File: config.mk
export PLATFORM = ihp-sg13g2
export DESIGN_NAME = aq_gemac_arp_cache_flat
export DESIGN_NICKNAME = d
export VERILOG_FILES = /design/src/rtl/aq_gemac_pkg.sv /design/src/rtl/aq_gemac_arp_cache_if.sv /design/src/rtl/aq_gemac_arp_table.sv /design/src/rtl/aq_gemac_arp_cache.sv /design/src/flat_wrapper.sv
export SDC_FILE = /design/constraint.sdc
export NUM_CORES = 1
export LEC_CHECK = 0
export BUFFER_PORTS_ARGS = -buffer_cell sg13g2_buf_2
export CAP_MARGIN = 20
export CORE_ASPECT_RATIO = 1.1
export CORE_MARGIN = 25
export CORE_UTILIZATION = 45
export CTS_CLUSTER_DIAMETER = 150
export CTS_CLUSTER_SIZE = 6
export DETAILED_ROUTE_END_ITERATION = 10
export GPL_ROUTABILITY_DRIVEN = 1
export SETUP_SLACK_MARGIN = 0.02
export SYNTH_ARGS = -nofsm -noshare
export SYNTH_HDL_FRONTEND = slang
export SYNTH_SLANG_ARGS = --single-unit
File: constraint.sdc
create_clock -name CLK -period 2.3 [get_ports CLK]
set_input_delay 0.46 -clock CLK [delete_from_list [all_inputs] [get_ports CLK]]
set_output_delay 0.46 -clock CLK [all_outputs]
set_load 0.03 [all_outputs]
File: src/rtl/aq_gemac_pkg.sv
// Shared GEMAC definitions: address widths, ARP table field widths and the
// ARP cache controller state encoding.
package aq_gemac_pkg;

    localparam int unsigned IP_W  = 32;
    localparam int unsigned MAC_W = 48;
    localparam int unsigned CNT_W = 6;

    typedef enum logic [2:0] {
        StIdle,
        StLscan,
        StLdone,
        StUscan,
        StUwrite
    } arpc_state_e;

endpackage

File: src/rtl/aq_gemac_arp_cache_if.sv
// ARPC lookup handshake plus the ARP-RX learn port, as seen between the L3
// control block / ARP parser (master) and the ARP cache (slave).
interface aq_gemac_arp_cache_if;
    import aq_gemac_pkg::*;

    logic             ARPC_ENABLE;
    logic             ARPC_REQUEST;
    logic [IP_W-1:0]  ARPC_IP_ADDRESS;
    logic             ARPC_VALID;
    logic             ARPC_HIT;
    logic [MAC_W-1:0] ARPC_MAC_ADDRESS;
    logic             UPD_WE;
    logic             UPD_READY;
    logic [IP_W-1:0]  UPD_IP;
    logic [MAC_W-1:0] UPD_MAC;

    modport master (
        output ARPC_ENABLE, ARPC_REQUEST, ARPC_IP_ADDRESS, UPD_WE, UPD_IP, UPD_MAC,
        input  ARPC_VALID, ARPC_HIT, ARPC_MAC_ADDRESS, UPD_READY
    );

    modport slave (
        input  ARPC_ENABLE, ARPC_REQUEST, ARPC_IP_ADDRESS, UPD_WE, UPD_IP, UPD_MAC,
        output ARPC_VALID, ARPC_HIT, ARPC_MAC_ADDRESS, UPD_READY
    );

endinterface

File: src/rtl/aq_gemac_arp_table.sv
// Flop-based ARP entry array: one indexed read port, one indexed write port,
// bulk age/expire, bulk flush and a registered count of valid entries.
module aq_gemac_arp_table
    import aq_gemac_pkg::*;
#(
    parameter int unsigned Entries = 8,
    parameter int unsigned AgeW    = 8,
    parameter int unsigned MaxAge  = 200
) (
    input  logic                        clk_i,
    input  logic                        rst_i,
    input  logic [$clog2(Entries)-1:0]  rd_idx_i,
    output logic                        rd_valid_o,
    output logic [IP_W-1:0]             rd_ip_o,
    output logic [MAC_W-1:0]            rd_mac_o,
    output logic [AgeW-1:0]             rd_age_o,
    input  logic                        we_i,
    input  logic [$clog2(Entries)-1:0]  wr_idx_i,
    input  logic [IP_W-1:0]             wr_ip_i,
    input  logic [MAC_W-1:0]            wr_mac_i,
    input  logic                        age_inc_i,
    input  logic                        flush_i,
    output logic [CNT_W-1:0]            count_o
);

    localparam logic [AgeW-1:0] MaxAgeV = AgeW'(MaxAge);

    logic [Entries-1:0] valid_q;
    logic [IP_W-1:0]    ip_q   [Entries];
    logic [MAC_W-1:0]   mac_q  [Entries];
    logic [AgeW-1:0]    age_q  [Entries];
    logic [AgeW-1:0]    age_nxt[Entries];
    logic [CNT_W-1:0]   count_q, count_d;

    always_comb begin
        rd_valid_o = valid_q[rd_idx_i];
        rd_ip_o    = ip_q[rd_idx_i];
        rd_mac_o   = mac_q[rd_idx_i];
        rd_age_o   = age_q[rd_idx_i];
        count_d    = '0;
        for (int i = 0; i < Entries; i++) begin
            age_nxt[i] = age_q[i] + 1'b1;
            count_d    = count_d + CNT_W'(valid_q[i]);
        end
    end

    // Flush beats aging beats the write; the controller never issues the latter two together.
    always_ff @(posedge clk_i) begin
        if (rst_i) begin
            valid_q <= '0;
            count_q <= '0;
            for (int i = 0; i < Entries; i++) begin
                ip_q[i]  <= '0;
                mac_q[i] <= '0;
                age_q[i] <= '0;
            end
        end else begin
            count_q <= count_d;
            if (flush_i) begin
                valid_q <= '0;
            end else if (age_inc_i) begin
                for (int i = 0; i < Entries; i++) begin
                    if (valid_q[i]) begin
                        age_q[i] <= age_nxt[i];
                        if (age_nxt[i] == MaxAgeV) valid_q[i] <= 1'b0;
                    end
                end
            end else if (we_i) begin
                valid_q[wr_idx_i] <= 1'b1;
                ip_q[wr_idx_i]    <= wr_ip_i;
                mac_q[wr_idx_i]   <= wr_mac_i;
                age_q[wr_idx_i]   <= '0;
            end
        end
    end

    assign count_o = count_q;

endmodule

File: src/rtl/aq_gemac_arp_cache.sv
// ARP cache: resolves IPv4 to MAC for the L3 control block by sequential scan,
// learns from ARP RX with match/free/oldest replacement, ages on an external tick.
module aq_gemac_arp_cache
    import aq_gemac_pkg::*;
#(
    parameter int unsigned ENTRIES = 8,
    parameter int unsigned AGE_W   = 8,
    parameter int unsigned MAX_AGE = 200
) (
    input  logic                 CLK,
    input  logic                 RST,
    aq_gemac_arp_cache_if.slave  arpc,
    input  logic                 AGE_TICK,
    input  logic                 FLUSH,
    output logic [CNT_W-1:0]     ENTRY_COUNT
);

    localparam int unsigned      IDX_W    = $clog2(ENTRIES);
    localparam logic [IDX_W-1:0] LAST_IDX = IDX_W'(ENTRIES - 1);

    arpc_state_e      state_q, state_d;
    logic [IDX_W-1:0] idx_q;
    logic [IP_W-1:0]  ip_q;
    logic [MAC_W-1:0] mac_q, res_mac_q;
    logic             hit_q, age_pend_q;
    logic             match_vld_q, free_vld_q, old_vld_q;
    logic [IDX_W-1:0] match_idx_q, free_idx_q, old_idx_q;
    logic [AGE_W-1:0] old_age_q;

    logic             rd_valid;
    logic [IP_W-1:0]  rd_ip;
    logic [MAC_W-1:0] rd_mac;
    logic [AGE_W-1:0] rd_age;
    logic             tbl_we, tbl_age, tbl_flush;
    logic [IDX_W-1:0] wr_idx;

    logic in_idle, age_go, upd_drop, req_skip, rd_hit, last_idx;
    logic take_upd, take_req;

    always_comb begin
        in_idle  = (state_q == StIdle);
        age_go   = AGE_TICK | age_pend_q;
        upd_drop = (arpc.UPD_IP == '0) | ~arpc.ARPC_ENABLE;
        req_skip = (arpc.ARPC_IP_ADDRESS == '0) | ~arpc.ARPC_ENABLE;
        // ip_q holds the lookup IP in LSCAN and the learned IP in USCAN
        rd_hit   = rd_valid & (rd_ip == ip_q);
        last_idx = (idx_q == LAST_IDX);
        wr_idx   = match_vld_q ? match_idx_q : (free_vld_q ? free_idx_q : old_idx_q);
    end

    always_ff @(posedge CLK) begin
        if (RST) state_q <= StIdle;
        else     state_q <= state_d;
    end

    always_comb begin
        state_d = state_q;
        case (state_q)
            StIdle: begin
                if (take_upd)      state_d = upd_drop ? StIdle : StUscan;
                else if (take_req) state_d = req_skip ? StLdone : StLscan;
            end
            StLscan:  if (rd_hit || last_idx) state_d = StLdone;
            StLdone:  state_d = StIdle;
            StUscan:  if (last_idx) state_d = StUwrite;
            StUwrite: state_d = StIdle;
            default:  state_d = StIdle;
        endcase
        if (FLUSH) state_d = StIdle;
    end

    always_comb begin
        take_upd              = in_idle & ~FLUSH & ~age_go & arpc.UPD_WE;
        take_req              = in_idle & ~FLUSH & ~age_go & ~arpc.UPD_WE & arpc.ARPC_REQUEST;
        tbl_flush             = FLUSH;
        tbl_age               = in_idle & ~FLUSH & age_go;
        tbl_we                = (state_q == StUwrite) & ~FLUSH;
        arpc.UPD_READY        = in_idle & ~RST & ~FLUSH & ~age_go;
        arpc.ARPC_VALID       = (state_q == StLdone) & ~RST;
        arpc.ARPC_HIT         = (state_q == StLdone) & ~RST & hit_q;
        arpc.ARPC_MAC_ADDRESS = res_mac_q;
    end

    always_ff @(posedge CLK) begin
        if (RST) begin
            idx_q       <= '0;
            ip_q        <= '0;
            mac_q       <= '0;
            res_mac_q   <= '0;
            hit_q       <= 1'b0;
            age_pend_q  <= 1'b0;
            match_vld_q <= 1'b0;
            free_vld_q  <= 1'b0;
            old_vld_q   <= 1'b0;
            match_idx_q <= '0;
            free_idx_q  <= '0;
            old_idx_q   <= '0;
            old_age_q   <= '0;
        end else begin
            // Ticks arriving while busy collapse into one pending application
            age_pend_q <= (age_pend_q | AGE_TICK) & ~tbl_age & ~FLUSH;

            if (in_idle) idx_q <= '0;
            else if (state_q == StLscan || state_q == StUscan) idx_q <= idx_q + 1'b1;

            if (take_upd) begin
                ip_q        <= arpc.UPD_IP;
                mac_q       <= arpc.UPD_MAC;
                match_vld_q <= 1'b0;
                free_vld_q  <= 1'b0;
                old_vld_q   <= 1'b0;
            end else if (take_req) begin
                ip_q  <= arpc.ARPC_IP_ADDRESS;
                hit_q <= 1'b0;
            end

            if (state_q == StLscan && rd_hit) begin
                hit_q     <= 1'b1;
                res_mac_q <= rd_mac;
            end

            if (state_q == StUscan) begin
                if (rd_hit && !match_vld_q) begin
                    match_vld_q <= 1'b1;
                    match_idx_q <= idx_q;
                end
                if (!rd_valid && !free_vld_q) begin
                    free_vld_q <= 1'b1;
                    free_idx_q <= idx_q;
                end
                // Strict compare keeps the lowest index among equally old entries
                if (rd_valid && (!old_vld_q || rd_age > old_age_q)) begin
                    old_vld_q <= 1'b1;
                    old_idx_q <= idx_q;
                    old_age_q <= rd_age;
                end
            end
        end
    end

    aq_gemac_arp_table #(
        .Entries (ENTRIES),
        .AgeW    (AGE_W),
        .MaxAge  (MAX_AGE)
    ) u_table (
        .clk_i      (CLK),
        .rst_i      (RST),
        .rd_idx_i   (idx_q),
        .rd_valid_o (rd_valid),
        .rd_ip_o    (rd_ip),
        .rd_mac_o   (rd_mac),
        .rd_age_o   (rd_age),
        .we_i       (tbl_we),
        .wr_idx_i   (wr_idx),
        .wr_ip_i    (ip_q),
        .wr_mac_i   (mac_q),
        .age_inc_i  (tbl_age),
        .flush_i    (tbl_flush),
        .count_o    (ENTRY_COUNT)
    );

endmodule

File: src/flat_wrapper.sv
// flat-port wrapper written by rule: the top's interface ports become plain ports
module aq_gemac_arp_cache_flat import aq_gemac_pkg::*;
#(
    parameter int unsigned ENTRIES = 8,
    parameter int unsigned AGE_W   = 8,
    parameter int unsigned MAX_AGE = 200
)
  (CLK, RST, AGE_TICK, FLUSH, ENTRY_COUNT, arpc_ARPC_ENABLE, arpc_ARPC_REQUEST, arpc_ARPC_IP_ADDRESS, arpc_UPD_WE, arpc_UPD_IP, arpc_UPD_MAC, arpc_ARPC_VALID, arpc_ARPC_HIT, arpc_ARPC_MAC_ADDRESS, arpc_UPD_READY);
  aq_gemac_arp_cache_if arpc_i ();
  input  logic CLK;
  input  logic RST;
  input  logic AGE_TICK;
  input  logic FLUSH;
  output logic [CNT_W-1:0] ENTRY_COUNT;
  input wire logic [$bits(arpc_i.ARPC_ENABLE)-1:0] arpc_ARPC_ENABLE;
  input wire logic [$bits(arpc_i.ARPC_REQUEST)-1:0] arpc_ARPC_REQUEST;
  input wire logic [$bits(arpc_i.ARPC_IP_ADDRESS)-1:0] arpc_ARPC_IP_ADDRESS;
  input wire logic [$bits(arpc_i.UPD_WE)-1:0] arpc_UPD_WE;
  input wire logic [$bits(arpc_i.UPD_IP)-1:0] arpc_UPD_IP;
  input wire logic [$bits(arpc_i.UPD_MAC)-1:0] arpc_UPD_MAC;
  output wire logic [$bits(arpc_i.ARPC_VALID)-1:0] arpc_ARPC_VALID;
  output wire logic [$bits(arpc_i.ARPC_HIT)-1:0] arpc_ARPC_HIT;
  output wire logic [$bits(arpc_i.ARPC_MAC_ADDRESS)-1:0] arpc_ARPC_MAC_ADDRESS;
  output wire logic [$bits(arpc_i.UPD_READY)-1:0] arpc_UPD_READY;
  assign arpc_i.ARPC_ENABLE = arpc_ARPC_ENABLE;
  assign arpc_i.ARPC_REQUEST = arpc_ARPC_REQUEST;
  assign arpc_i.ARPC_IP_ADDRESS = arpc_ARPC_IP_ADDRESS;
  assign arpc_i.UPD_WE = arpc_UPD_WE;
  assign arpc_i.UPD_IP = arpc_UPD_IP;
  assign arpc_i.UPD_MAC = arpc_UPD_MAC;
  assign arpc_ARPC_VALID = arpc_i.ARPC_VALID;
  assign arpc_ARPC_HIT = arpc_i.ARPC_HIT;
  assign arpc_ARPC_MAC_ADDRESS = arpc_i.ARPC_MAC_ADDRESS;
  assign arpc_UPD_READY = arpc_i.UPD_READY;
  aq_gemac_arp_cache #(.ENTRIES(ENTRIES), .AGE_W(AGE_W), .MAX_AGE(MAX_AGE)) u_core (.CLK(CLK), .RST(RST), .arpc(arpc_i), .AGE_TICK(AGE_TICK), .FLUSH(FLUSH), .ENTRY_COUNT(ENTRY_COUNT));
endmodule
### After elaboration in Yosys (flattened, before gate mapping)

Memory sizes are Yosys's and may differ from the RTL's. A register that Yosys moved wholly into a read port is not among the register bits.
Cells that the tools add are included.

| storage, ports and cells | value |
|---|---|
| flip-flop bits (word level) | 122 |
| latch bits | 0 |
| memory bits (writable) | 704 |
| ROM bits | 0 |
| input bits | 119 |
| output and inout bits | 57 |
| memories kept | 3 |

Memory list:

| memory | words | width | read ports | clocked after memory_dff | wr ports | line | RTL |
|---|---|---|---|---|---|---|---|
| u_core.u_table.mac_q | 8 | 48 | 1 | 1 | 8 | aq_gemac_arp_table.sv:30 | `logic [MAC_W-1:0] mac_q [Entries];` |
| u_core.u_table.ip_q | 8 | 32 | 1 | 1 | 8 | aq_gemac_arp_table.sv:29 | `logic [IP_W-1:0] ip_q [Entries];` |
| u_core.u_table.age_q | 8 | 8 | 9 | 1 | 8 | aq_gemac_arp_table.sv:31 | `logic [AgeW-1:0] age_q [Entries];` |

| operators by class | value |
|---|---|
| add/subtract/negate cells | 16 |
| multipliers | 0 |
| divide/modulo/power cells | 0 |
| magnitude comparators | 4 |
| equal/unequal tests | 18 |
| shift operators | 0 |
| muxes and demuxes | 113 |
| bitwise operators | 33 |
| reduce and logical (&&, ||, !) cells | 28 |

Operator list:

| kind | count |
|---|---|
| two-way mux 32 bit | 3 |
| two-way mux 8 bit | 11 |
| two-way mux 1 bit | 80 |
| adder 8 x 1 -> 8 bit, second input constant | 8 |
| equality test 8 bit, second input constant | 8 |
| logical NOT 32 bit | 2 |
| two-way mux 48 bit | 1 |
| OR reduction 48 bit | 1 |
| two-way mux 3 bit | 13 |
| equality test 32 bit | 1 |
| OR reduction 32 bit | 1 |
| AND 1 bit | 15 |
| adder 6 x 1 -> 6 bit | 2 |
| bitwise OR 1 bit | 11 |
| one-hot mux 3 bit (3 select lines) | 1 |
| > comparator 8 bit | 1 |
| less-than comparator 3 x 4 -> 1 bit, second input constant | 2 |
| bitwise OR 8 bit | 1 |
| AND reduction 2 bit | 4 |
| OR reduction 8 bit | 1 |
| adder 5 x 1 -> 6 bit | 1 |
| equality test 3 x 2 -> 1 bit, second input constant | 2 |
| equality test 3 bit, second input constant | 2 |
| inverter 1 bit | 6 |
| 20 further kinds | 34 |

### Depth between registers and ports, before layout

Gate-level depths: netlist of the first run.

| depth | value |
|---|---|
| depth after elaboration | 9 |
| depth in mapped cells | 15 |
| gate-level depth less buffers | 8 |

### Cells and area by module

A second synthesis of the first run with hierarchy kept.

| unflattened totals | value |
|---|---|
| cell total of the unflattened synthesis | 4436 |
| area, all modules | 80890.1 um^2 |

Modules (own cells, without submodules):

| module | times used | cells an instance | area an instance (um^2) |
|---|---|---|---|
| aq_gemac_arp_table | 1 | 3590 | 66391.4 |
| aq_gemac_arp_cache | 1 | 846 | 14498.8 |

### Worst setup path after synthesis of the first run

No wires, ideal clock.

| path | value |
|---|---|
| path kind | register -> register |
| start point | reg (tool-made name) |
| end point | reg u_core.res_mac_q[0], in the netlist u_core.arpc.ARPC_MAC_ADDRESS[0], read port of u_core.u_table.mac_q |
| setup time | 0.132 ns |
| data arrival time | 1.725 ns |
| required time | 2.168 ns |
| setup slack | 0.443 ns |
| stages on the path, launching flop included | 15 |
| path buffers | 6 |
| period minus slack after synthesis | 1.857 ns |
| cells stage by stage | dfrbpq_1 -> buf_16 -> buf_16 -> buf_16 -> mux4_1 -> mux2_2 -> xnor2_1 -> nand4_1 -> nor3_2 -> nand4_1 -> buf_8 -> buf_16 -> buf_16 -> nand2_2 -> a21oi_2 |

RTL lines:

| item | line | RTL |
|---|---|---|
| end, declared | aq_gemac_arp_cache.sv:24 | `logic [MAC_W-1:0] mac_q, res_mac_q;` |

==> results of run 1 <==
per-layer routing:
| layer | vias to the layer above | track usage (%) | routed length [microns] |
|---|---|---|---|
| Metal5 | - | 0 | 0 |
| Metal3 | 701 | 14.95 | 73230 |
| Metal2 | 16110 | 24.26 | 93930 |
| Metal1 | 18040 | - | - |
| Metal4 | 0 | 0.2104 | 5486 |
worst min path at each step:
stage / start / end / slack, ns / depth (start not counted)
floorplan: u_core.u_table.ip_q[5][10] / u_core.u_table.ip_q[5][10] / 0.28 / 2
global placement: u_core.u_table.mac_q[4][18] / u_core.u_table.mac_q[4][18] / 0.28 / 2
detailed placement: u_core.arpc.ARPC_MAC_ADDRESS[37] / u_core.arpc.ARPC_MAC_ADDRESS[37] / 0.29 / 2
CTS: arpc_UPD_MAC[26] / u_core.mac_q[26] / 0.13 / 3
global route: arpc_UPD_MAC[2] / u_core.mac_q[2] / 0.05 / 3
finish: arpc_UPD_MAC[4] / u_core.mac_q[4] / 0.21 / 3
cells by family after synthesis:
kind of cell,synth area share [%]
multiplexers,11.33
AND/OR/NAND/NOR,18.38
XOR/XNOR,2.039
flip-flops,52.37
buffers and inverters,6.610
AO/OA/AOI/OAI,9.254
other,0.01773
synthesized netlist by cell type, types with 15 or more instances:
cell | count | area [sq um]
sg13g2_nand2_1 | 1277 | 9268
sg13g2_dfrbpq_1 | 875 | 42870
sg13g2_a21oi_1 | 559 | 5071
sg13g2_buf_1 | 317 | 2301
sg13g2_nand2b_1 | 219 | 1987
sg13g2_o21ai_1 | 187 | 1696
sg13g2_mux4_1 | 172 | 6554
sg13g2_mux2_1 | 149 | 2703
sg13g2_buf_2 | 141 | 1279
sg13g2_nor2_1 | 140 | 1016
sg13g2_nor3_1 | 72 | 653.2
sg13g2_xnor2_1 | 65 | 943.5
sg13g2_xor2_1 | 50 | 725.8
sg13g2_a21oi_2 | 49 | 711.2
sg13g2_buf_4 | 39 | 566.1
sg13g2_nand3_1 | 39 | 353.8
sg13g2_nand4_1 | 31 | 337.5
sg13g2_nand2_2 | 30 | 326.6
sg13g2_and2_1 | 22 | 199.6
sg13g2_buf_8 | 22 | 518.9
sg13g2_nor4_1 | 19 | 206.8
sg13g2_buf_16 | 15 | 680.4
tightest hold or removal path, stage by stage:
cell and delay (ns):
sg13g2_buf_2 0.06, sg13g2_nand2_1 0.03, sg13g2_a21oi_1 0.05
registers in the layout, indices dropped and copies added, names as in the netlist, 4 cells and up, named ones only:
register,cells
u_core.u_table.mac_q,384
u_core.u_table.ip_q,256
u_core.u_table.age_q,64
u_core.arpc.ARPC_MAC_ADDRESS,48
u_core.mac_q,48
u_core.ip_q,32
u_core.old_age_q,8
u_core.u_table.valid_q,8
u_core.u_table.count_o,4
area by class of cell:
| type | instances | area (sq um) |
|---|---|---|
| Fill cell | 9453 | 79130 |
| Sequential cell | 875 | 42870 |
| Multi-Input combinational cell | 3142 | 33580 |
| Clock buffer | 209 | 9480 |
| Timing Repair Buffer | 842 | 8099 |
| Tie cell | 877 | 6365 |
| Inverter | 12 | 65.32 |
| Clock inverter | 1 | 5.443 |
stage by stage:
stage | setup TNS [ns] | power, mW | hold WS [ns] | cell area [sq um]
final | 0 | 40.32 | 0.2140 | 100500
after detailed placement | -2.358 | 21.76 | 0.2863 | 90130
after global routing | -5.013 | 41.12 | 0.05327 | 100500
after global placement | -1.500 | 21.75 | 0.2842 | 90130
after CTS | 0 | 40.36 | 0.1257 | 99820
after floorplan | 0 | 21.44 | 0.2772 | 88210
power by group through the flow:
| stage | Sequential, mW | Clock, mW | Combinational [mW] |
|---|---|---|---|
| global placement | 20.9 | 0 | 0.827 |
| CTS | 20.8 | 18.8 | 0.835 |
| finish | 20.8 | 18.7 | 0.861 |
| global route | 20.8 | 19.4 | 0.969 |
| detailed placement | 20.9 | 0 | 0.828 |
| floorplan | 20.9 | 0 | 0.567 |
timing repair:
action | CTS | global route
setup buffers | 7 | 12
endpoints found under the setup margin | 53 | 62
gates resized for setup | 16 | 51
pin swaps | 5 | 55
==> metrics.cfg, run 1 <==
[status]
run_status = finished with violations
failing_checks = fanout limit

[floorplanning]
die_w_microns = 456.7
core_area_sq_um = 179600
die_y_microns = 497.3
io_pins = 176
floorplan.tapcells = 0
initial_utilization_pct = 45.58
fp.dieArea_sq_um = 227100
fp-row-count = 117

[pwr]
clock_power_share_pct = 46.3
ratio_of_total_power_to_cell_area_nw_per_um2 = 401.3
net_switching_power_of_the_design_mw = 6.138
peakVddDrop_mv = 13.64
pwr-share-comb_pct = 2.1
power_report.internal_total_mw = 34.17
cellLeakagePower_nw = 5560
seq_power_share_pct = 51.5
sw_frac_of_total_pct = 15.22

[global_route]
grt_antenna_before_repair = 1
number_of_global_route_vias_before_repair = 35350
grt.total_usage_pct = 9.637
global_route_wire_length_before_repair_mm = 260.5
grt_overflow = 0
grt_max_degree = 17

[placed_design]
dpl.cell_count = 5729
place_worst_setup_slack_ns = -0.1171
gpl.final_weighted_congestion = 0.4885
dp.final_hpwl_mm = 129.2
placement.io_buffers = 173

[synth]
synth_cell_types = 40
synth_area_sq_um = 81860
yosys_warnings = 1
synth-seq-cells = 875
synth.yosys.seq_area_share_pct = 52.37
syn_avg_cell_area_sq_um = 17.93
postSynthCellCount = 4565
yosys_most_used_dff = sg13g2_dfrbpq_1

[critical_path]
critical_path.top_delay_family = simple AND/OR/NAND/NOR gates
timing.critical_path.required_ns = 2.59
r2r_setup_slack_ns = 0.09
worstPathBufferInverterCount = 6
crit_path_top_delay_cell = sg13g2_nand4_1
critPathCaptureType = flip-flop
start_kind = flip-flop
endpoint = u_core.arpc.ARPC_MAC_ADDRESS[41]
timing.critical_path.depth = 14
worst_path_most_repeated_cell = sg13g2_buf_8
critical_path.max_fanout = 8
path_class = reg2reg
slowest_delay_ns = 0.22
crit_path_cell_trace = buf_8, buf_8, buf_2, mux2_1, mux4_1, xnor2_1, nand3_1, nor3_2, nand4_1, buf_8, buf_16, buf_16, nand2b_1, a21oi_2
ff2ff_path_depth = 14
timing.critical_path.arrival_ns = 2.50
worst_r2r_endpoint = u_core.arpc.ARPC_MAC_ADDRESS[41]

[timing]
number_of_hold_violations_in_the_final_report = 0
final-max-slew-violation-count = 0
achievable-frequency_mhz = 452.1
grt_setup_unrepaired = true
worst_slew_pin_slew_ns = 0.4364
setup_violations = 0
fin_crit_sh_pct = 96.18
period_minus_slack_ns = 2.212
relSlewSlack_pct = 82.60
fin_ws_ns = 0.08793
clock-skew-final_ns = 0.02588
drv_fanout = 1

[cts]
clk_pin_slew_ns = 0.02
clock_tree.root_cell = sg13g2_buf_16
clock_tree_from_tritoncts = built
insertion_delay_ns = 0.43
clock_sinks = 875
tritoncts.num_buffers = 195
clk_path_buf_depth = 4
cts_hold_buffers = 0
cts_htree_levels = 5

[detailed_routing]
route.final.wire_length_mm = 172.6
postRouteAntennaNets = 0
via_per_instance_ratio = 5.850
drt_first_pass_iters = 5
dr.first_iter.drc_count = 1771
wl_per_cell_microns = 28.98
drc = 0
routed-via-count = 34860

[layout]
layout.cells.most_common = sg13g2_nand2_1
final_cell_count_no_fill = 5958
top_library_cells_by_usage_in_the_layout_fill_and_taps_aside = sg13g2_nand2_1 (1274), sg13g2_tiehi (875), sg13g2_dfrbpq_1 (873)
final_layout_size_suffix_gt1_share_pct = 10.99
fin_util_pct = 55.94
num_antenna_cells = 0
synthToLayoutAreaGrowth_pct = 22.73
fin_nets = 6064

[job]
drv_cap = 0

[hold_path]
holdCritPathClass = in2reg

(Power assumes the default switching activity.)
==> run 2, diff against run 1 <==
==> constraint.sdc (replaced) <==
create_clock -name CLK -period 2.24 [get_ports CLK]
set_input_delay 0.448 -clock CLK [delete_from_list [all_inputs] [get_ports CLK]]
set_output_delay 0.448 -clock CLK [all_outputs]
set_load 0.03 [all_outputs]
==> run 2 against run 1 <==
  * The run still ends with fanout limit unresolved
  * Routed wire length is 0.59% lower
  * Total power is 2.7% higher
  * Sequential share of layout area is 0.25 points lower
  * Worst setup slack worse by 0.081 ns
  * Clock skew is 0.0012 ns lower
  * Fmax is 0.95% lower
  * Sequential cell count stayed put
  * Combinational power is 3.4% higher
  * Die area stayed put
  * Largest cell class unchanged
==> metrics.cfg, run 2 (synthesized netlist as in run 1, its figures left out) <==
[critical_path]
crit_path_top_delay_cell = sg13g2_dfrbpq_2
start_kind = flip-flop
timing.critical_path.arrival_ns = 2.52  ; +0.02 ns
timing.critical_path.required_ns = 2.53  ; -0.06 ns
critPathCaptureType = flip-flop
critical_path.top_delay_family = simple AND/OR/NAND/NOR gates
critical_path.max_fanout = 8  ; unchanged
path_class = reg2reg
crit_path_cell_trace = buf_2, buf_2, mux2_1, mux4_1, xnor2_1, nand4_1, nor3_2, nand4_1, buf_4, buf_16, buf_16, nand2b_2, a21oi_2
slowest_delay_ns = 0.24  ; +0.02 ns
worstPathBufferInverterCount = 5  ; -1

[pwr]
cellLeakagePower_nw = 5531  ; -0.53%
clock_power_share_pct = 46.3  ; about the same
peakVddDrop_mv = 20.32  ; +49%
post-layout-total-power_mw = 41.40  ; +2.7%
ratio_of_total_power_to_cell_area_nw_per_um2 = 409.6  ; +2.1%
power_report.internal_total_mw = 35.10  ; +2.7%
seq_power_share_pct = 51.5  ; about the same
net_switching_power_of_the_design_mw = 6.297  ; +2.6%
pwr-share-comb_pct = 2.2  ; about the same
sw_frac_of_total_pct = 15.21  ; about the same

[timing]
final-max-slew-violation-count = 0  ; unchanged
grt_setup_unrepaired = true
clock-skew-final_ns = 0.02466  ; -0.001218 ns
drv_fanout = 1  ; unchanged
setup_violations = 0  ; unchanged
period_minus_slack_ns = 2.233  ; +0.02125 ns
fin_ws_ns = 0.006674  ; -0.08125 ns
relSlewSlack_pct = 82.13  ; -0.47 points
number_of_hold_violations_in_the_final_report = 0  ; unchanged
fin_crit_sh_pct = 99.70  ; +3.5 points
worst_hold_margin_ns = 0.2051  ; -0.008944 ns
fin_tns_setup_ns = 0  ; unchanged
worst_slew_pin_slew_ns = 0.4482  ; +0.01183 ns
achievable-frequency_mhz = 447.8  ; -0.95%

[global_route]
grt_overflow = 0  ; unchanged
grt_antenna_before_repair = 0  ; -1
grt_max_degree = 17  ; unchanged
number_of_global_route_vias_before_repair = 35620  ; +0.77%
global_route_wire_length_before_repair_mm = 260.7  ; about the same
grt.total_usage_pct = 9.599  ; -0.038 points

[hold_path]
holdCritPathClass = in2reg

[placed_design]
place_worst_setup_slack_ns = -0.2067  ; -0.08956 ns
placement.io_buffers = 173  ; unchanged
dp.final_hpwl_mm = 129.5  ; +0.20%
gpl.final_weighted_congestion = 0.4851  ; -0.70%

[detailed_routing]
dr_wl_metal4_mm = 4.510  ; -18%
dr.first_iter.drc_count = 1844  ; +4.1%
wl_metal2_mm = 95.18  ; +1.3%
via_per_instance_ratio = 5.834  ; -0.28%
wl_per_cell_microns = 28.67  ; -1.1%
routed-via-count = 34930  ; +0.21%
postRouteAntennaNets = 0  ; unchanged
drt_first_pass_iters = 5  ; unchanged
routed-wl-metal3_mm = 71.88  ; -1.8%
drc = 0  ; unchanged
route.final.wire_length_mm = 171.6  ; -0.59%

[floorplanning]
fp.dieArea_sq_um = 227100  ; unchanged
fp-row-count = 117  ; unchanged
initial_utilization_pct = 45.58  ; unchanged
die_y_microns = 497.3  ; unchanged
floorplan.tapcells = 0  ; unchanged
core_area_sq_um = 179600  ; unchanged
io_pins = 176  ; unchanged
die_w_microns = 456.7  ; unchanged

[status]
failing_checks = fanout limit
run_status = finished with violations

[layout]
num_antenna_cells = 0  ; unchanged
largest_register = u_core.u_table.mac_q
largest_register_ff_count = 384  ; unchanged
layout.cells.most_common = sg13g2_nand2_1
final_layout_size_suffix_gt1_share_pct = 11.64  ; +0.65 points
synthToLayoutAreaGrowth_pct = 23.47
top_library_cells_by_usage_in_the_layout_fill_and_taps_aside = sg13g2_nand2_1 (1268), sg13g2_tiehi (875), sg13g2_dfrbpq_1 (873)
fin_util_pct = 56.27  ; +0.33 points
fin_nets = 6093  ; +0.48%
reg.largest.list = u_core.u_table.mac_q x384, u_core.u_table.ip_q x256, u_core.u_table.age_q x64

[cts]
tritoncts.num_buffers = 195  ; unchanged
clk_path_buf_depth = 4  ; unchanged
cts_htree_levels = 5  ; unchanged
insertion_delay_ns = 0.42  ; about the same
clock_tree_from_tritoncts = built
clock_sinks = 875  ; unchanged
clock_tree.root_cell = sg13g2_buf_16
clk_pin_slew_ns = 0.02  ; about the same

[job]
drv_cap = 0  ; unchanged

[run 2: changes by cell type in the layout (fill, tap and decap cells not counted), moves of 2 or more]
cell	before	now
sg13g2_buf_2	254	275
sg13g2_buf_8	41	51
sg13g2_buf_1	501	493
sg13g2_buf_16	226	230
sg13g2_nand2_2	33	39
sg13g2_buf_4	29	31
sg13g2_nand2_1	1274	1268
[run 2: power by group through the flow]
stage	logic [mW]	clock network (mW)	registers, mW
after global placement	0.851	0	21.5
after CTS	0.864	19.2	21.3
after detailed placement	0.854	0	21.5
final	0.890	19.2	21.3
after floorplan	0.582	0	21.4
after global routing	1.00	19.9	21.3
[run 2: layer usage]
layer	GRT usage [%]	part of all wire [%]	vias up
Metal1	-	-	18080
Metal2	24.36	55	16180
Metal4	0.1397	2.6	6
Metal3	14.79	42	662
Metal5	0	0.033	-
[run 2: what timing repair did]
item | CTS | global route
pin swaps | 35 | 31
hold buffers | 0 | 0
resized for setup | 68 | 24
setup endpoints to repair | 49 | 62
setup buffers | 11 | 11
[run 2: worst paths after layout]
path	from	end	slack (ns)	cells past startpoint
hold / removal	arpc_UPD_MAC[28]	u_core.mac_q[28]	0.21	3
hold reg to reg	u_core.mac_q[33]	u_core.mac_q[33]	0.29	2
setup reg to reg	flip-flop	u_core.arpc.ARPC_MAC_ADDRESS[30]	0.007	13
setup / recovery	flip-flop	u_core.arpc.ARPC_MAC_ADDRESS[30]	0.007	13
[run 2: cell type report]
type	instances	area, sq um
repair buffers	871	8678
fillers	9457	78530
clock buffers	209	9480
inverters	12	65.32
flip-flops and latches	875	42870
clock inverters	1	5.443
multi-input cells	3142	33600
tie cells	877	6365
[run 2: through the flow]
step,instances,area [sq um]
after floorplan,5440,88210
after global placement,5758,90590
after detailed placement,5758,90590
after CTS,5978,100800
after global routing,5987,101100
final,5987,101100
[run 2: worst min-delay path: stages]
cell and delay [ns]:
sg13g2_buf_2 0.06, sg13g2_nand2_1 0.03, sg13g2_a21oi_1 0.05
==> run 3, diff against run 2 <==
--- a/config.mk
+++ b/config.mk
@@ -5,7 +5,7 @@
 export SDC_FILE = /design/constraint.sdc
 export NUM_CORES = 1
 export LEC_CHECK = 0
-export BUFFER_PORTS_ARGS = -buffer_cell sg13g2_buf_2
+export BUFFER_PORTS_ARGS = -buffer_cell sg13g2_buf_1
 export CAP_MARGIN = 20
 export CORE_ASPECT_RATIO = 1.1
 export CORE_MARGIN = 25
==> run 3 against run 2 <==
  * The flow still finishes with violations (fanout limit)
  * Cell count is 0.37% lower
  * Die area stayed put
  * Fmax is 6.5% higher
  * Worst hold slack better by 0.0043 ns
  * Total power hardly changed
  * Clock skew is 0.014 ns lower
  * Combinational power is 1% lower
  * Clock power hardly changed
  * Sequential power hardly changed
  * Utilization is 0.52 points lower
==> metrics.cfg, run 3 (synthesized netlist as in run 1, its figures left out) <==
[status]
run_status = finished with violations
failing_checks = fanout limit

[global_route]
grt.total_usage_pct = 9.535  ; -0.064 points
grt_overflow = 0  ; unchanged
number_of_global_route_vias_before_repair = 35700  ; +0.21%
global_route_wire_length_before_repair_mm = 259.1  ; -0.60%
grt_max_degree = 17  ; unchanged
grt_antenna_before_repair = 0  ; unchanged

[timing]
period_minus_slack_ns = 2.096  ; -0.1373 ns
final-max-slew-violation-count = 0  ; unchanged
relSlewSlack_pct = 79.97  ; -2.2 points
worst_slew_pin_slew_ns = 0.5023  ; +0.05407 ns
achievable-frequency_mhz = 477.1  ; +6.5%
clock-skew-final_ns = 0.01082  ; -0.01384 ns
fin_tns_setup_ns = 0  ; unchanged
grt_setup_unrepaired = true
setup_violations = 0  ; unchanged
fin_crit_sh_pct = 93.57  ; -6.1 points
number_of_hold_violations_in_the_final_report = 0  ; unchanged
drv_fanout = 1  ; unchanged

[floorplanning]
io_pins = 176  ; unchanged
fp-row-count = 117  ; unchanged
core_area_sq_um = 179600  ; unchanged
die_w_microns = 456.7  ; unchanged
floorplan.tapcells = 0  ; unchanged
die_y_microns = 497.3  ; unchanged
initial_utilization_pct = 45.58  ; unchanged
fp.dieArea_sq_um = 227100  ; unchanged

[layout]
fin_nets = 6071  ; -0.36%
synthToLayoutAreaGrowth_pct = 22.34
top_library_cells_by_usage_in_the_layout_fill_and_taps_aside = sg13g2_nand2_1 (1276), sg13g2_tiehi (875), sg13g2_dfrbpq_1 (873)
layout.cells.most_common = sg13g2_nand2_1
largest_register = u_core.u_table.mac_q
reg.largest.list = u_core.u_table.mac_q x384, u_core.u_table.ip_q x256, u_core.u_table.age_q x64
final_layout_size_suffix_gt1_share_pct = 8.684  ; -3.0 points
final_cell_count_no_fill = 5965  ; -0.37%
num_antenna_cells = 0  ; unchanged
largest_register_ff_count = 384  ; unchanged

[cts]
cts_hold_buffers = 0  ; unchanged
tritoncts.num_buffers = 195  ; unchanged
clock_tree_from_tritoncts = built
clock_tree.root_cell = sg13g2_buf_16
clock_sinks = 875  ; unchanged
clk_path_buf_depth = 4  ; unchanged
cts_htree_levels = 5  ; unchanged
clk_pin_slew_ns = 0.02  ; about the same
insertion_delay_ns = 0.41  ; about the same

[detailed_routing]
routed-wl-metal3_mm = 71.31  ; -0.80%
postRouteAntennaNets = 0  ; unchanged
routed-via-count = 34530  ; -1.1%
drt_first_pass_iters = 4  ; -1
wl_per_cell_microns = 28.42  ; -0.85%
wl_metal2_mm = 93.68  ; -1.6%
route.final.wire_length_mm = 169.6  ; -1.2%
drc = 0  ; unchanged
via_per_instance_ratio = 5.788  ; -0.78%
dr_wl_metal4_mm = 4.540  ; +0.67%
dr.first_iter.drc_count = 1759  ; -4.6%

[hold_path]
holdCritPathClass = in2reg
min-delay-start = arpc_UPD_MAC[39]

[critical_path]
start_kind = flip-flop
critPathCaptureType = flip-flop
path_class = reg2reg
timing.critical_path.arrival_ns = 2.37  ; -0.15 ns
critical_path.max_fanout = 8  ; unchanged
timing.critical_path.required_ns = 2.52  ; about the same

[pwr]
net_switching_power_of_the_design_mw = 6.285  ; -0.18%
clock_power_share_pct = 46.3  ; about the same
cellLeakagePower_nw = 5556  ; +0.46%
power_report.internal_total_mw = 35.08  ; about the same
pwr-share-comb_pct = 2.1  ; about the same
sw_frac_of_total_pct = 15.19  ; -0.018 points
ratio_of_total_power_to_cell_area_nw_per_um2 = 413.1  ; +0.86%
peakVddDrop_mv = 10.57  ; -48%
seq_power_share_pct = 51.5  ; about the same

[placed_design]
placement.io_buffers = 173  ; unchanged
gpl.final_weighted_congestion = 0.4818  ; -0.68%
dp.final_hpwl_mm = 129.0  ; -0.35%
dpl.cell_count = 5742  ; -0.28%

[job]
drv_cap = 0  ; unchanged

[run 3: power groups by stage]
stage	sequential [mW]	combinational [mW]	clock, mW
floorplan	21.4	0.582	0
global placement	21.5	0.843	0
detailed placement	21.5	0.844	0
CTS	21.3	0.851	19.2
global route	21.3	0.989	19.9
finish	21.3	0.880	19.2
[run 3: cell type report]
| class | count | area, sq um |
|---|---|---|
| fillers | 9494 | 79450 |
| flip-flops and latches | 875 | 42870 |
| multi-input cells | 3142 | 33580 |
| clock buffers | 209 | 9480 |
| repair buffers | 849 | 7775 |
| tie cells | 877 | 6365 |
| inverters | 12 | 65.32 |
| clock inverters | 1 | 5.443 |
[run 3: repair_timing]
| action | 4_1_cts | 5_1_grt |
|---|---|---|
| gates cloned | 0 | 0 |
| pin swaps | 1 | 15 |
| setup buffers | 2 | 12 |
| endpoints found under the setup margin | 15 | 64 |
| hold endpoints to repair | 0 | 0 |
| resized for setup | 3 | 34 |
[run 3: routing by layer]
layer   vias to the layer above  part of all wire [%]  GRT usage, %
Metal2                    15850                    55         24.17
Metal3                      611                    42         14.72
Metal4                        4                   2.7        0.1252
Metal1                    18060                     -             -
Metal5                        -                 0.011             0
[run 3: final timing paths]
kind,endpoint,slack [ns],depth (start not counted)
max,u_core.old_idx_q[2],0.14,14
min reg2reg,u_core.arpc.ARPC_MAC_ADDRESS[1],0.29,2
max reg2reg,u_core.old_idx_q[2],0.14,14
min,u_core.mac_q[39],0.21,3
[run 3: stage by stage]
stage	cell area [sq um]	hold WS, ns	total power [mW]	setup slack [ns]	utilization (%)
after CTS	99730	0.1180	41.43	0.02715	55.53
after floorplan	88210	0.2772	22.02	0.3829	-
after global placement	90220	0.2841	22.33	0.05207	50.24
after detailed placement	90220	0.2861	22.33	0.01387	50.24
after global routing	100100	0.09930	42.21	-0.04339	55.76
final	100100	0.2094	41.37	0.1440	55.76
[run 3: critical path, stage by stage (launching register included)]
cell and delay, ns:
sg13g2_dfrbpq_2 0.20, sg13g2_buf_8 0.11, sg13g2_buf_8 0.09, sg13g2_buf_8 0.09, sg13g2_buf_2 0.17, sg13g2_mux4_1 0.26, sg13g2_mux2_1 0.17, sg13g2_nand2_1 0.08
sg13g2_nand3_1 0.11, sg13g2_nand4_1 0.08, sg13g2_buf_4 0.11, sg13g2_and4_1 0.20, sg13g2_buf_4 0.14, sg13g2_o21ai_1 0.07, sg13g2_a21oi_1 0.08
